==> config.mk <==
export PLATFORM = asap7
export DESIGN_NAME = snoop_state_machine
export DESIGN_NICKNAME = d
export VERILOG_FILES = /design/src/rtl/snoop_state_machine_pkg.sv /design/src/rtl/snoop_state_machine_snoop_responder.sv /design/src/rtl/snoop_state_machine.sv
export SDC_FILE = /design/constraint.sdc
export NUM_CORES = 1
export LEC_CHECK = 0
export ABC_AREA = 0
export BUFFER_PORTS_ARGS = -buffer_cell BUFx2_ASAP7_75t_R
export CORE_MARGIN = 1.2
export CORE_UTILIZATION = 35
export CORNER = BC
export DETAILED_ROUTE_END_ITERATION = 7
export HOLD_SLACK_MARGIN = 5.0
export PLACE_DENSITY = 0.73
export SLEW_MARGIN = 20
export SYNTH_ARGS = -nofsm -noshare
export SYNTH_HDL_FRONTEND = slang
export SYNTH_SLANG_ARGS = --single-unit
==> constraint.sdc <==
# times in ps, capacitances in fF
create_clock -name clock -period 240 [get_ports clock]
set_clock_uncertainty 15 [all_clocks]
set_input_delay 48 -clock clock [delete_from_list [all_inputs] [get_ports clock]]
set_output_delay 48 -clock clock [all_outputs]
set_load 1 [all_outputs]
==> src/rtl/snoop_state_machine_pkg.sv <==
// Shared line-state, CPU-action and bus-message codes for the MSI snoop controller.
// Also provides a helper that maps the unused state code onto Invalid.
package snoop_state_machine_pkg;

    typedef enum logic [1:0] {
        ST_INVALID  = 2'b00,
        ST_SHARED   = 2'b01,
        ST_MODIFIED = 2'b10
    } line_state_e;

    typedef enum logic [2:0] {
        CPU_NOP     = 3'b000,
        CPU_RD_HIT  = 3'b001,
        CPU_RD_MISS = 3'b010,
        CPU_WR_HIT  = 3'b011,
        CPU_WR_MISS = 3'b100
    } cpu_action_e;

    typedef enum logic [2:0] {
        BUS_NONE    = 3'b000,
        BUS_RD_MISS = 3'b001,
        BUS_WR_MISS = 3'b010,
        BUS_INV     = 3'b011
    } bus_msg_e;

    function automatic line_state_e norm_state(input logic [1:0] s);
        return (s == 2'b11) ? ST_INVALID : line_state_e'(s);
    endfunction

endpackage

==> src/rtl/snoop_state_machine_snoop_responder.sv <==
// Snooper half: reacts to a remote bus message against the local copy of the line.
// Results are registered on each enabled edge and held otherwise.
module snoop_responder
    import snoop_state_machine_pkg::*;
#(
    parameter int DATA_W = 8
) (
    input  logic              clk_i,
    input  logic              rst_ni,
    input  logic              active_i,
    input  logic              cache_hit_i,
    input  logic [1:0]        state_i,
    input  logic [2:0]        bus_msg_i,
    input  logic [DATA_W-1:0] data_i,
    input  logic [1:0]        proc_id_i,
    output logic              wb_o,
    output logic              abort_o,
    output logic              hit_o,
    output logic [1:0]        state_o,
    output logic [1:0]        proc_o,
    output logic [DATA_W-1:0] data_o
);

    logic              wb_d, wb_q;
    logic              abort_d, abort_q;
    logic              hit_q;
    line_state_e       st_cur, st_d;
    logic [1:0]        state_q;
    logic [1:0]        proc_q;
    logic [DATA_W-1:0] data_d, data_q;

    always_comb begin
        st_cur  = norm_state(state_i);
        st_d    = st_cur;
        wb_d    = 1'b0;
        abort_d = 1'b0;
        data_d  = cache_hit_i ? data_i : '0;
        if (cache_hit_i) begin
            case (st_cur)
                ST_SHARED: begin
                    case (bus_msg_i)
                        BUS_WR_MISS,
                        BUS_INV:  st_d = ST_INVALID;
                        default:  st_d = ST_SHARED;
                    endcase
                end
                ST_MODIFIED: begin
                    case (bus_msg_i)
                        BUS_RD_MISS: begin
                            st_d    = ST_SHARED;
                            wb_d    = 1'b1;
                            abort_d = 1'b1;
                        end
                        BUS_WR_MISS: begin
                            st_d    = ST_INVALID;
                            wb_d    = 1'b1;
                            abort_d = 1'b1;
                        end
                        BUS_INV: st_d = ST_INVALID;
                        default: st_d = ST_MODIFIED;
                    endcase
                end
                default: st_d = st_cur;
            endcase
        end
    end

    always_ff @(posedge clk_i or negedge rst_ni) begin
        if (!rst_ni) begin
            wb_q    <= 1'b0;
            abort_q <= 1'b0;
            hit_q   <= 1'b0;
            state_q <= 2'b00;
            proc_q  <= 2'b00;
            data_q  <= '0;
        end else if (active_i) begin
            wb_q    <= wb_d;
            abort_q <= abort_d;
            hit_q   <= cache_hit_i;
            state_q <= st_d;
            proc_q  <= proc_id_i;
            data_q  <= data_d;
        end
    end

    assign wb_o    = wb_q;
    assign abort_o = abort_q;
    assign hit_o   = hit_q;
    assign state_o = state_q;
    assign proc_o  = proc_q;
    assign data_o  = data_q;

endmodule

==> src/rtl/snoop_state_machine.sv <==
// MSI snoop controller: requester transitions for local CPU accesses,
// snooper transitions delegated to snoop_responder.
module snoop_state_machine
    import snoop_state_machine_pkg::*;
#(
    parameter int DATA_W = 8
) (
    input  logic              clock,
    input  logic              reset,
    input  logic              req_active,
    input  logic [2:0]        cpu_action,
    input  logic [1:0]        req_state_in,
    input  logic [1:0]        proc_id,
    output logic              req_wb,
    output logic [1:0]        req_state_out,
    output logic [2:0]        req_bus_msg,
    output logic [1:0]        req_proc,
    input  logic              snp_active,
    input  logic              snp_cache_hit,
    input  logic [1:0]        snp_state_in,
    input  logic [2:0]        snp_bus_msg,
    input  logic [DATA_W-1:0] snp_data_in,
    output logic              snp_wb,
    output logic              abort_mem_access,
    output logic              snp_hit,
    output logic [1:0]        snp_state_out,
    output logic [1:0]        snp_proc,
    output logic [DATA_W-1:0] snp_data_out
);

    line_state_e st_cur, st_d;
    bus_msg_e    msg_d;
    logic        wb_d;
    logic        wb_q;
    logic [1:0]  state_q;
    logic [2:0]  msg_q;
    logic [1:0]  proc_q;

    always_comb begin
        st_cur = norm_state(req_state_in);
        st_d   = st_cur;
        msg_d  = BUS_NONE;
        wb_d   = 1'b0;
        case (st_cur)
            ST_INVALID: begin
                case (cpu_action)
                    CPU_RD_MISS: begin
                        st_d  = ST_SHARED;
                        msg_d = BUS_RD_MISS;
                    end
                    CPU_WR_MISS: begin
                        st_d  = ST_MODIFIED;
                        msg_d = BUS_WR_MISS;
                    end
                    default: st_d = ST_INVALID;
                endcase
            end
            ST_SHARED: begin
                case (cpu_action)
                    CPU_RD_MISS: msg_d = BUS_RD_MISS;
                    CPU_WR_HIT: begin
                        st_d  = ST_MODIFIED;
                        msg_d = BUS_INV;
                    end
                    CPU_WR_MISS: begin
                        st_d  = ST_MODIFIED;
                        msg_d = BUS_WR_MISS;
                    end
                    default: st_d = ST_SHARED;
                endcase
            end
            ST_MODIFIED: begin
                // a miss evicts the dirty line, so it must be written back first
                case (cpu_action)
                    CPU_RD_MISS: begin
                        st_d  = ST_SHARED;
                        msg_d = BUS_RD_MISS;
                        wb_d  = 1'b1;
                    end
                    CPU_WR_MISS: begin
                        msg_d = BUS_WR_MISS;
                        wb_d  = 1'b1;
                    end
                    default: st_d = ST_MODIFIED;
                endcase
            end
            default: st_d = ST_INVALID;
        endcase
    end

    always_ff @(posedge clock or negedge reset) begin
        if (!reset) begin
            wb_q    <= 1'b0;
            state_q <= 2'b00;
            msg_q   <= 3'b000;
            proc_q  <= 2'b00;
        end else if (req_active) begin
            wb_q    <= wb_d;
            state_q <= st_d;
            msg_q   <= msg_d;
            proc_q  <= proc_id;
        end
    end

    assign req_wb        = wb_q;
    assign req_state_out = state_q;
    assign req_bus_msg   = msg_q;
    assign req_proc      = proc_q;

    snoop_responder #(
        .DATA_W(DATA_W)
    ) u_snoop (
        .clk_i      (clock),
        .rst_ni     (reset),
        .active_i   (snp_active),
        .cache_hit_i(snp_cache_hit),
        .state_i    (snp_state_in),
        .bus_msg_i  (snp_bus_msg),
        .data_i     (snp_data_in),
        .proc_id_i  (proc_id),
        .wb_o       (snp_wb),
        .abort_o    (abort_mem_access),
        .hit_o      (snp_hit),
        .state_o    (snp_state_out),
        .proc_o     (snp_proc),
        .data_o     (snp_data_out)
    );

endmodule

==> impl_metrics.csv, run 1 <==
group,metric,value,unit
status,status,"finished clean",
pwr,p_comb_share,29.1,%
place,gp_congestion,0.508,
timing,max_freq,5840,MHz
floorplan,die-area,82.7,µm²
timing,final_hold_viol_count,0,
place,port_buffers,46,
global_routing,grt.total_usage,5.09,%
layout,nets,208,
logic_synthesis,synthCells,117,
clocking,htreeDepth,1,
setup_path,end_kind,"output pin",
clocking,insertion_delay,33,ps
clocking,cts_tree,"built",
setup_path,crit_chain,"INVx1, BUFx2",
setup_path,worstSetupPathType,"reg2out",
run,cap_violations,0,
drt,dr_total_vias,1267,
drt,viasPerCell,5.51,
pwr,total_power,245,µW
timing,tightest_slew,70.2,ps
layout,drive_gt1_share,36.8,%
pwr,p_int,167,µW
global_routing,overflow,0,
global_routing,grt_max_degree,22,
logic_synthesis,yosysTopAreaCellShare,50.7,%
global_routing,grt_pass1_wl,519,µm
setup_path,critPathTopFamily,"flip-flops",
drt,drt_iter0_markers,20,
setup_path,timing.rr.start,"u_snoop.state_o[0]",
timing,slew_headroom,78.1,%
timing,setup_violations,0,
setup_path,critPathMaxFanout,2,
logic_synthesis,synth_top_area_cell,"DFFASRHQNx1",
pwr,ir_worst_vdd,2300,µV
logic_synthesis,ys_seq_area_share,50.7,%
pwr,p_switching,78.4,µW
layout,mostFrequentLayoutCell,"BUFx2",
timing,period_share,71.4,%
pwr,clock_power_share,24.6,%
floorplan,ios,48,
clocking,cts_root_buf,"BUFx2",
floorplan,initial_core_util,36.4,%
hold_path,hold_path_class,"in2reg",
timing,period_minus_slack,171,ps
floorplan,row_count,24,
place,dp_cells,225,
logic_synthesis,synth.area.top_cells,"DFFASRHQNx1, INVx1, AO21x1",
clocking,cts_hold_buf,1,
setup_path,cpMaxStageDelayCell,"DFFASRHQNx1",
drt,finalWirelength,332,µm
layout,area_growth,34.9,%
floorplan,fp.dieH,9.10,µm
setup_path,critPathRequiredTime,177,ps
pwr,pwr-share-seq,46.3,%
drt,drc,0,
logic_synthesis,syn_area,15.7,µm²
clocking,post-cts-setup-buffer-count,0,
drt,dr.pass1.iters,2,
timing,hold-worst-slack,8.83,ps
pwr,switching_share,32.0,%
drt,ant_nets,0,
drt,avgRoutedWirePerCell,1.44,µm
logic_synthesis,yosys_warnings,1,
timing,grt_setup_unrepaired,"false",
clocking,clockBufferDepth,2,
setup_path,max_stage_delay,49,ps
logic_synthesis,syn_avg_cell_area,0.134,µm²
setup_path,start_kind,"flip-flop",
pwr,cellPowerDensity,11600,mW/mm²
layout,fill_cells,233,
timing,tns,0,ps
setup_path,crit_buf_inv,2,
clocking,cts.sinks,21,
logic_synthesis,yosysUniqueCellTypes,25,
logic_synthesis,synth_seq_cells,21,
setup_path,arrival,108,ps
layout,layout.cells.non_filler,230,
timing,slew_viol_final,0,
place,placed_cell_area,20.8,µm²
global_routing,grt_pass1_vias,1201,
floorplan,coreArea,43.0,µm²
layout,final_cell_mix,"BUFx2, INVx1, DFFASRHQNx1, TIEHIx1, AO21x1",
floorplan,die_w,9.10,µm
clocking,cts_resized,0,
layout,diodes,0,
clocking,clk_pin_slew,25,ps
layout,finalInstanceArea,21.2,µm²
setup_path,cp-startpoint,"u_snoop.wb_o",
hold_path,hp-start,"snp_data_in[3]",
clocking,numCtsBuffers,3,
place,hpwl,267,µm
pwr,cellLeakagePower,0.00892,µW
## cell type report
class	count	area, µm²	share of cell area (%)
well taps	48	1.40	6.62
clock buffers	4	0.292	1.38
flip-flops and latches	21	7.96	37.6
multi-input cells	55	5.64	26.7
repair buffers	47	3.43	16.2
tie cells	22	0.962	4.55
inverters	33	1.47	6.96
## synthesized netlist by cell type
cell,number
AO221x1,1
BUFx6f,1
OAI21x1,2
OA33x2,1
TIEHIx1,1
OR3x1,2
INVx1,32
BUFx3,1
OR4x1,3
AND4x1,3
AOI21x1,3
TIELOx1,1
BUFx2,4
AND2x2,7
AO22x1,4
INVx3,1
OA21x2,3
XNOR2x2,1
AO21x1,13
DFFASRHQNx1,21
XOR2x2,1
OA211x2,1
OR5x1,1
AND3x1,8
OA22x2,1
## path summary, 6_finish.rpt
| path | end | slack [ps] | cells past startpoint |
|---|---|---|---|
| max reg2reg | u_snoop.state_o[0] | 141 | 2 |
| min | u_snoop.data_o[3] | 9 | 2 |
| min reg2reg | req_bus_msg[0] | 24 | 1 |
| max in group asynchronous | u_snoop.state_o[1] | 178 | 2 |
| min in group asynchronous | u_snoop.data_o[6] | 16 | 2 |
| max | snp_wb | 69 | 2 |
## logic make-up (layout without fill, tap and decap cells)
logic type / after synthesis / after routing / share of synthesized area, %
xor+xnor: 2 / 2 / 2.04
flops: 21 / 21 / 50.7
simple gates: 24 / 24 / 14.1
other cells: 2 / 22 / 0.558
compound gates: 29 / 29 / 19.8
buf+inv: 39 / 84 / 12.7
## flip-flops by register name (all words and copies together) (netlist names)
| signal | cells |
|---|---|
| u_snoop.data_o | 8 |
| req_bus_msg | 2 |
| req_proc | 2 |
| req_state_out | 2 |
| u_snoop.proc_o | 2 |
| u_snoop.state_o | 2 |
| req_wb | 1 |
| u_snoop.hit_o | 1 |
| u_snoop.wb_o | 1 |
## per-layer routing
layer  track usage (%)  vias to the layer above  share of wire, %  wire length, µm
M7                   0                        -                 0                0
M6                   0                        0                 0                0
M5                2.20                        0               5.4               18
M4                3.19                       20                16               52
M3                9.42                       78                43              144
M2                10.2                      687                35              117
M1                   -                      482                 -                -
## through the flow
stage          setup WS (ps)  util, %
5_1_grt                 63.2     49.2
3_5_place_dp            56.5     48.3
6_report                68.7     49.2
4_1_cts                 67.0     49.2
3_3_place_gp            58.3     48.3
2_1_floorplan           86.9        -
## power by group through the flow
stage | combinational [µW] | clock (µW) | sequential, µW
after floorplan | 43.1 | 0 | 116
after global placement | 70.7 | 0 | 117
after detailed placement | 71.0 | 0 | 117
after CTS | 71.7 | 62.5 | 114
after global routing | 75.7 | 66.2 | 114
final | 71.2 | 60.3 | 114
Power figures use the tool's default switching activity.
==> run 2, diff against run 1 <==
- clock period: 240 -> 180 ps (I/O delays scaled with it)
==> run 2 against run 1 <==
Hold slack got worse by 2.1 ps; non-clock buffer count rose by 16; combinational power rose by 45%; sequential power rose by 32%; largest power group unchanged; critical endpoint unchanged; core utilization rose by 2.8 points; flip-flop and latch count did not move.
==> impl_metrics.csv, run 2 (synthesized netlist as in run 1, its figures left out) <==
group,metric,value,unit
status,status,"finished clean",
drt,dr.pass1.iters,2,
setup_path,crit_buf_inv,2,
setup_path,worstSetupPathType,"reg2out",
clocking,insertion_delay,34,ps
floorplan,die-area,82.7,µm²
global_routing,grt_pass1_wl,556,µm
clocking,numCtsBuffers,3,
setup_path,max_stage_delay,49,ps
global_routing,grt.total_usage,5.35,%
pwr,switching_share,32.0,%
drt,drt_iter0_markers,32,
pwr,p_switching,107,µW
drt,avgRoutedWirePerCell,1.39,µm
pwr,cellLeakagePower,0.00966,µW
place,hpwl,267,µm
timing,grt_setup_unrepaired,"false",
place,gp_congestion,0.501,
clocking,htreeDepth,1,
floorplan,fp.dieH,9.10,µm
timing,period_share,88.9,%
pwr,cellPowerDensity,15000,mW/mm²
timing,tightest_slew,58.7,ps
drt,viasPerCell,5.31,
timing,tns,0,ps
timing,period_minus_slack,160,ps
layout,fill_cells,237,
floorplan,die_w,9.10,µm
clocking,cts_tree,"built",
global_routing,overflow,0,
floorplan,ios,48,
setup_path,end_kind,"output pin",
setup_path,arrival,109,ps
setup_path,critPathMaxFanout,2,
layout,drive_gt1_share,41.9,%
clocking,cts.sinks,21,
floorplan,initial_core_util,36.4,%
clocking,cts_resized,0,
setup_path,crit_chain,"INVx1, BUFx2",
drt,drc,0,
drt,finalWirelength,342,µm
setup_path,critPathTopFamily,"flip-flops",
layout,largest_reg_flops,8,
layout,nets,224,
clocking,cts_root_buf,"BUFx2",
pwr,clock_power_share,24.3,%
timing,setup_violations,0,
setup_path,cpMaxStageDelayCell,"DFFASRHQNx1",
drt,ant_nets,0,
setup_path,start_kind,"flip-flop",
global_routing,grt_pass1_vias,1288,
place,port_buffers,46,
place,placed_cell_area,21.0,µm²
pwr,ir_worst_vdd,3210,µV
layout,layout.cells.non_filler,246,
layout,diodes,0,
clocking,clockBufferDepth,2,
run,cap_violations,0,
pwr,pwr-share-seq,45.1,%
timing,max_freq,6250,MHz
setup_path,critPathRequiredTime,129,ps
timing,slew_viol_final,0,
floorplan,row_count,24,
floorplan,coreArea,43.0,µm²
global_routing,grt_max_degree,19,
layout,mostFrequentLayoutCell,"BUFx2",
pwr,p_int,228,µW
layout,finalInstanceArea,22.4,µm²
pwr,p_comb_share,30.5,%
layout,area_growth,42.5,%
clocking,post-cts-setup-buffer-count,0,
drt,dr_total_vias,1307,
clocking,cts_hold_buf,11,
layout,final_cell_mix,"BUFx2, INVx1, DFFASRHQNx1, TIEHIx1, AO21x1",
timing,final_hold_viol_count,0,
hold_path,hold_path_class,"in2reg",
clocking,clk_pin_slew,25,ps
place,dp_cells,227,
timing,slew_headroom,81.7,%
[run 2: changes by cell type in the layout (fill, tap and decap cells not counted), sizes merged]
cell and change:
BUF +16
[run 2: power by group through the flow]
stage | clock network, µW | logic [µW] | registers (µW)
2_1_floorplan | 0 | 57.4 | 155
3_3_place_gp | 0 | 95.4 | 155
3_5_place_dp | 0 | 95.7 | 155
4_1_cts | 84.5 | 101 | 151
5_1_grt | 88.9 | 109 | 152
6_report | 81.7 | 103 | 151
[run 2: tightest hold or removal path, stage by stage]
cell	delay (ps)
BUFx2	11
INVx1	14
AOI21x1	9
[run 2: layout make-up]
class / count / area (µm²) / share of cell area (%)
Sequential cell: 21 / 7.96 / 35.6
Multi-Input combinational cell: 55 / 5.64 / 25.2
Timing Repair Buffer: 63 / 4.62 / 20.7
Inverter: 33 / 1.47 / 6.59
Tap cell: 48 / 1.40 / 6.26
Tie cell: 22 / 0.962 / 4.31
Clock buffer: 4 / 0.292 / 1.30
[run 2: worst paths after layout]
check,start,endpoint,slack [ps],cells after the start
min,snp_active,u_snoop.wb_o,7,3
max reg2reg,u_snoop.state_o[0],u_snoop.state_o[0],82,2
min in group asynchronous,reset,req_state_out[0],12,4
min reg2reg,req_bus_msg[0],req_bus_msg[0],24,1
max in group asynchronous,reset,u_snoop.data_o[4],91,5
max,u_snoop.wb_o,snp_wb,20,2
[run 2: stage by stage]
stage	hold WS (ps)	worst slack [ps]	utilization, %	total power [µW]
finish	6.77	20.0	51.9	336
global route	5.82	14.4	51.9	351
CTS	5.04	18.3	51.3	337
detailed placement	23.5	24.5	48.7	251
global placement	23.5	25.8	48.7	251
floorplan	4.10	38.9	-	212
[run 2: routing by layer]
metal	track usage, %	vias up	wire, µm
M1	-	514	-
M2	11.6	681	119
M3	9.61	92	147
M4	2.88	20	56
M5	2.20	0	19
M6	0	0	0
M7	0	-	0
==> run 3, diff against run 2 <==
- MAX_ROUTING_LAYER: unset -> M5
==> run 3 against run 2 <==
Clock power about the same; first-iteration DRC count decreased by 3.1%; hold slack improved by 0.43 ps; cell count unchanged; die area unchanged; wire length increased by 1.8%; power about the same; non-clock buffer count unchanged; critical endpoint is now abort_mem_access; sequential power about the same.
==> impl_metrics.csv, run 3 (synthesized netlist as in run 1, its figures left out) <==
group,metric,value,unit
timing,slew_viol_final,0,
clocking,cts_root_buf,"BUFx2",
layout,diodes,0,
global_routing,grt.total_usage,7.05,%
global_routing,grt_pass1_wl,557,µm
setup_path,critPathMaxFanout,2,
setup_path,rrSetupSlack,82,ps
drt,drt_iter0_markers,31,
clocking,post-cts-setup-buffer-count,0,
hold_path,hold_end,"u_snoop.state_o[0]",
timing,finalWorstSetupSlack,19.9,ps
clocking,cts.sinks,21,
floorplan,row_count,24,
clocking,numCtsBuffers,3,
floorplan,die_w,9.10,µm
place,place_ws,25.0,ps
drt,dr.pass1.iters,3,
status,status,"finished clean",
clocking,cts_tree,"built",
floorplan,coreArea,43.0,µm²
drt,dr_total_vias,1282,
floorplan,die-area,82.7,µm²
setup_path,worstReg2RegEnd,"u_snoop.state_o[0]",
setup_path,arrival,109,ps
drt,avgRoutedWirePerCell,1.41,µm
pwr,p_switching,108,µW
clocking,clockBufferDepth,2,
timing,period_minus_slack,160,ps
setup_path,end_kind,"output pin",
timing,tightest_slew,54.4,ps
pwr,cellPowerDensity,15000,mW/mm²
global_routing,grt_pass1_vias,1252,
pwr,p_int,228,µW
hold_path,hp-start,"snp_bus_msg[1]",
drt,drc,0,
pwr,p_comb_share,30.6,%
pwr,total_power,336,µW
drt,viasPerCell,5.21,
hold_path,hold_path_class,"in2reg",
layout,area_growth,42.5,%
layout,final_cell_mix,"BUFx2, INVx1, DFFASRHQNx1, TIEHIx1, AO21x1",
timing,slew_headroom,83.0,%
layout,largest_reg_flops,8,
timing,hold-worst-slack,7.20,ps
layout,mostFrequentLayoutCell,"BUFx2",
place,port_buffers,46,
clocking,insertion_delay,34,ps
timing,grt_setup_unrepaired,"false",
place,gp_congestion,0.554,
hold_path,min_path_cells,3,
drt,finalWirelength,348,µm
setup_path,ff2ff_path_depth,2,
clocking,htreeDepth,1,
layout,fill_cells,245,
layout,drive_gt1_share,41.9,%
pwr,clock_power_share,24.4,%
drt,ant_nets,0,
run,cap_violations,0,
place,hpwl,270,µm
pwr,pwr-share-seq,45.1,%
clocking,clk_pin_slew,25,ps
global_routing,overflow,0,
floorplan,initial_core_util,36.4,%
pwr,cellLeakagePower,0.00966,µW
layout,nets,224,
global_routing,grt_max_degree,18,
pwr,ir_worst_vdd,2980,µV
timing,period_share,88.9,%
setup_path,critPathRequiredTime,129,ps
setup_path,start_kind,"flip-flop",
layout,fin_util,51.9,%
timing,final_hold_viol_count,0,
timing,max_freq,6250,MHz
pwr,switching_share,32.0,%
floorplan,fp.dieH,9.10,µm
floorplan,ios,48,
clocking,cts_resized,0,
setup_path,worstSetupPathType,"reg2out",
timing,tns,0,ps
setup_path,timing.rr.start,"u_snoop.state_o[0]",
timing,setup_violations,0,
[run 3: cell counts in the layout (fill, tap and decap cells not counted)]
Identical to the previous run, type by type.
[run 3: how the worst max path moves through the flow]
| stage | from | end | depth (start not counted) |
|---|---|---|---|
| finish | u_snoop.wb_o | abort_mem_access | 2 |
| detailed placement | snp_cache_hit | u_snoop.state_o[1] | 4 |
| floorplan | snp_cache_hit | u_snoop.state_o[0] | 5 |
| global placement | snp_cache_hit | u_snoop.state_o[1] | 4 |
| global route | u_snoop.wb_o | abort_mem_access | 2 |
| CTS | u_snoop.wb_o | abort_mem_access | 2 |
[run 3: power groups by stage]
stage | clock (µW) | sequential (µW) | combinational (µW)
after floorplan | 0 | 155 | 57.4
after global placement | 0 | 155 | 95.4
after detailed placement | 0 | 156 | 95.8
after CTS | 84.5 | 151 | 101
after global routing | 89.8 | 152 | 110
final | 81.8 | 151 | 103
[run 3: repair_timing]
action	CTS	global route
setup endpoints to repair	0	0
endpoints found under the hold margin	27	5
hold buffers	10	5
[run 3: layer usage]
metal | share of wire [%] | wire, µm | GRT usage, % | up-vias
M1 | - | - | - | 514
M2 | 39 | 135 | 12.1 | 669
M3 | 43 | 148 | 9.69 | 78
M4 | 13 | 44 | 2.57 | 21
M5 | 5.7 | 20 | 2.25 | 0
M6 | 0 | 0 | - | 0
M7 | 0 | 0 | - | -
[run 3: final cells by class]
type                            count  area [µm²]  area share (%)
Multi-Input combinational cell     55        5.64            25.2
Tie cell                           22       0.962            4.31
Sequential cell                    21        7.96            35.6
Clock buffer                        4       0.292            1.30
Inverter                           33        1.47            6.59
Timing Repair Buffer               63        4.62            20.7
Tap cell                           48        1.40            6.26
[run 3: metrics by stage]
step                      std cells  cell area, µm²
after detailed placement        227            21.0
final                           246            22.4
after CTS                       241            22.0
after global placement          227            21.0
after global routing            246            22.4
after floorplan                 137            16.6
[run 3: worst max-delay path, stage by stage, from the launching register on]
cell and delay (ps):
DFFASRHQNx1 49, INVx1 11, BUFx2 15
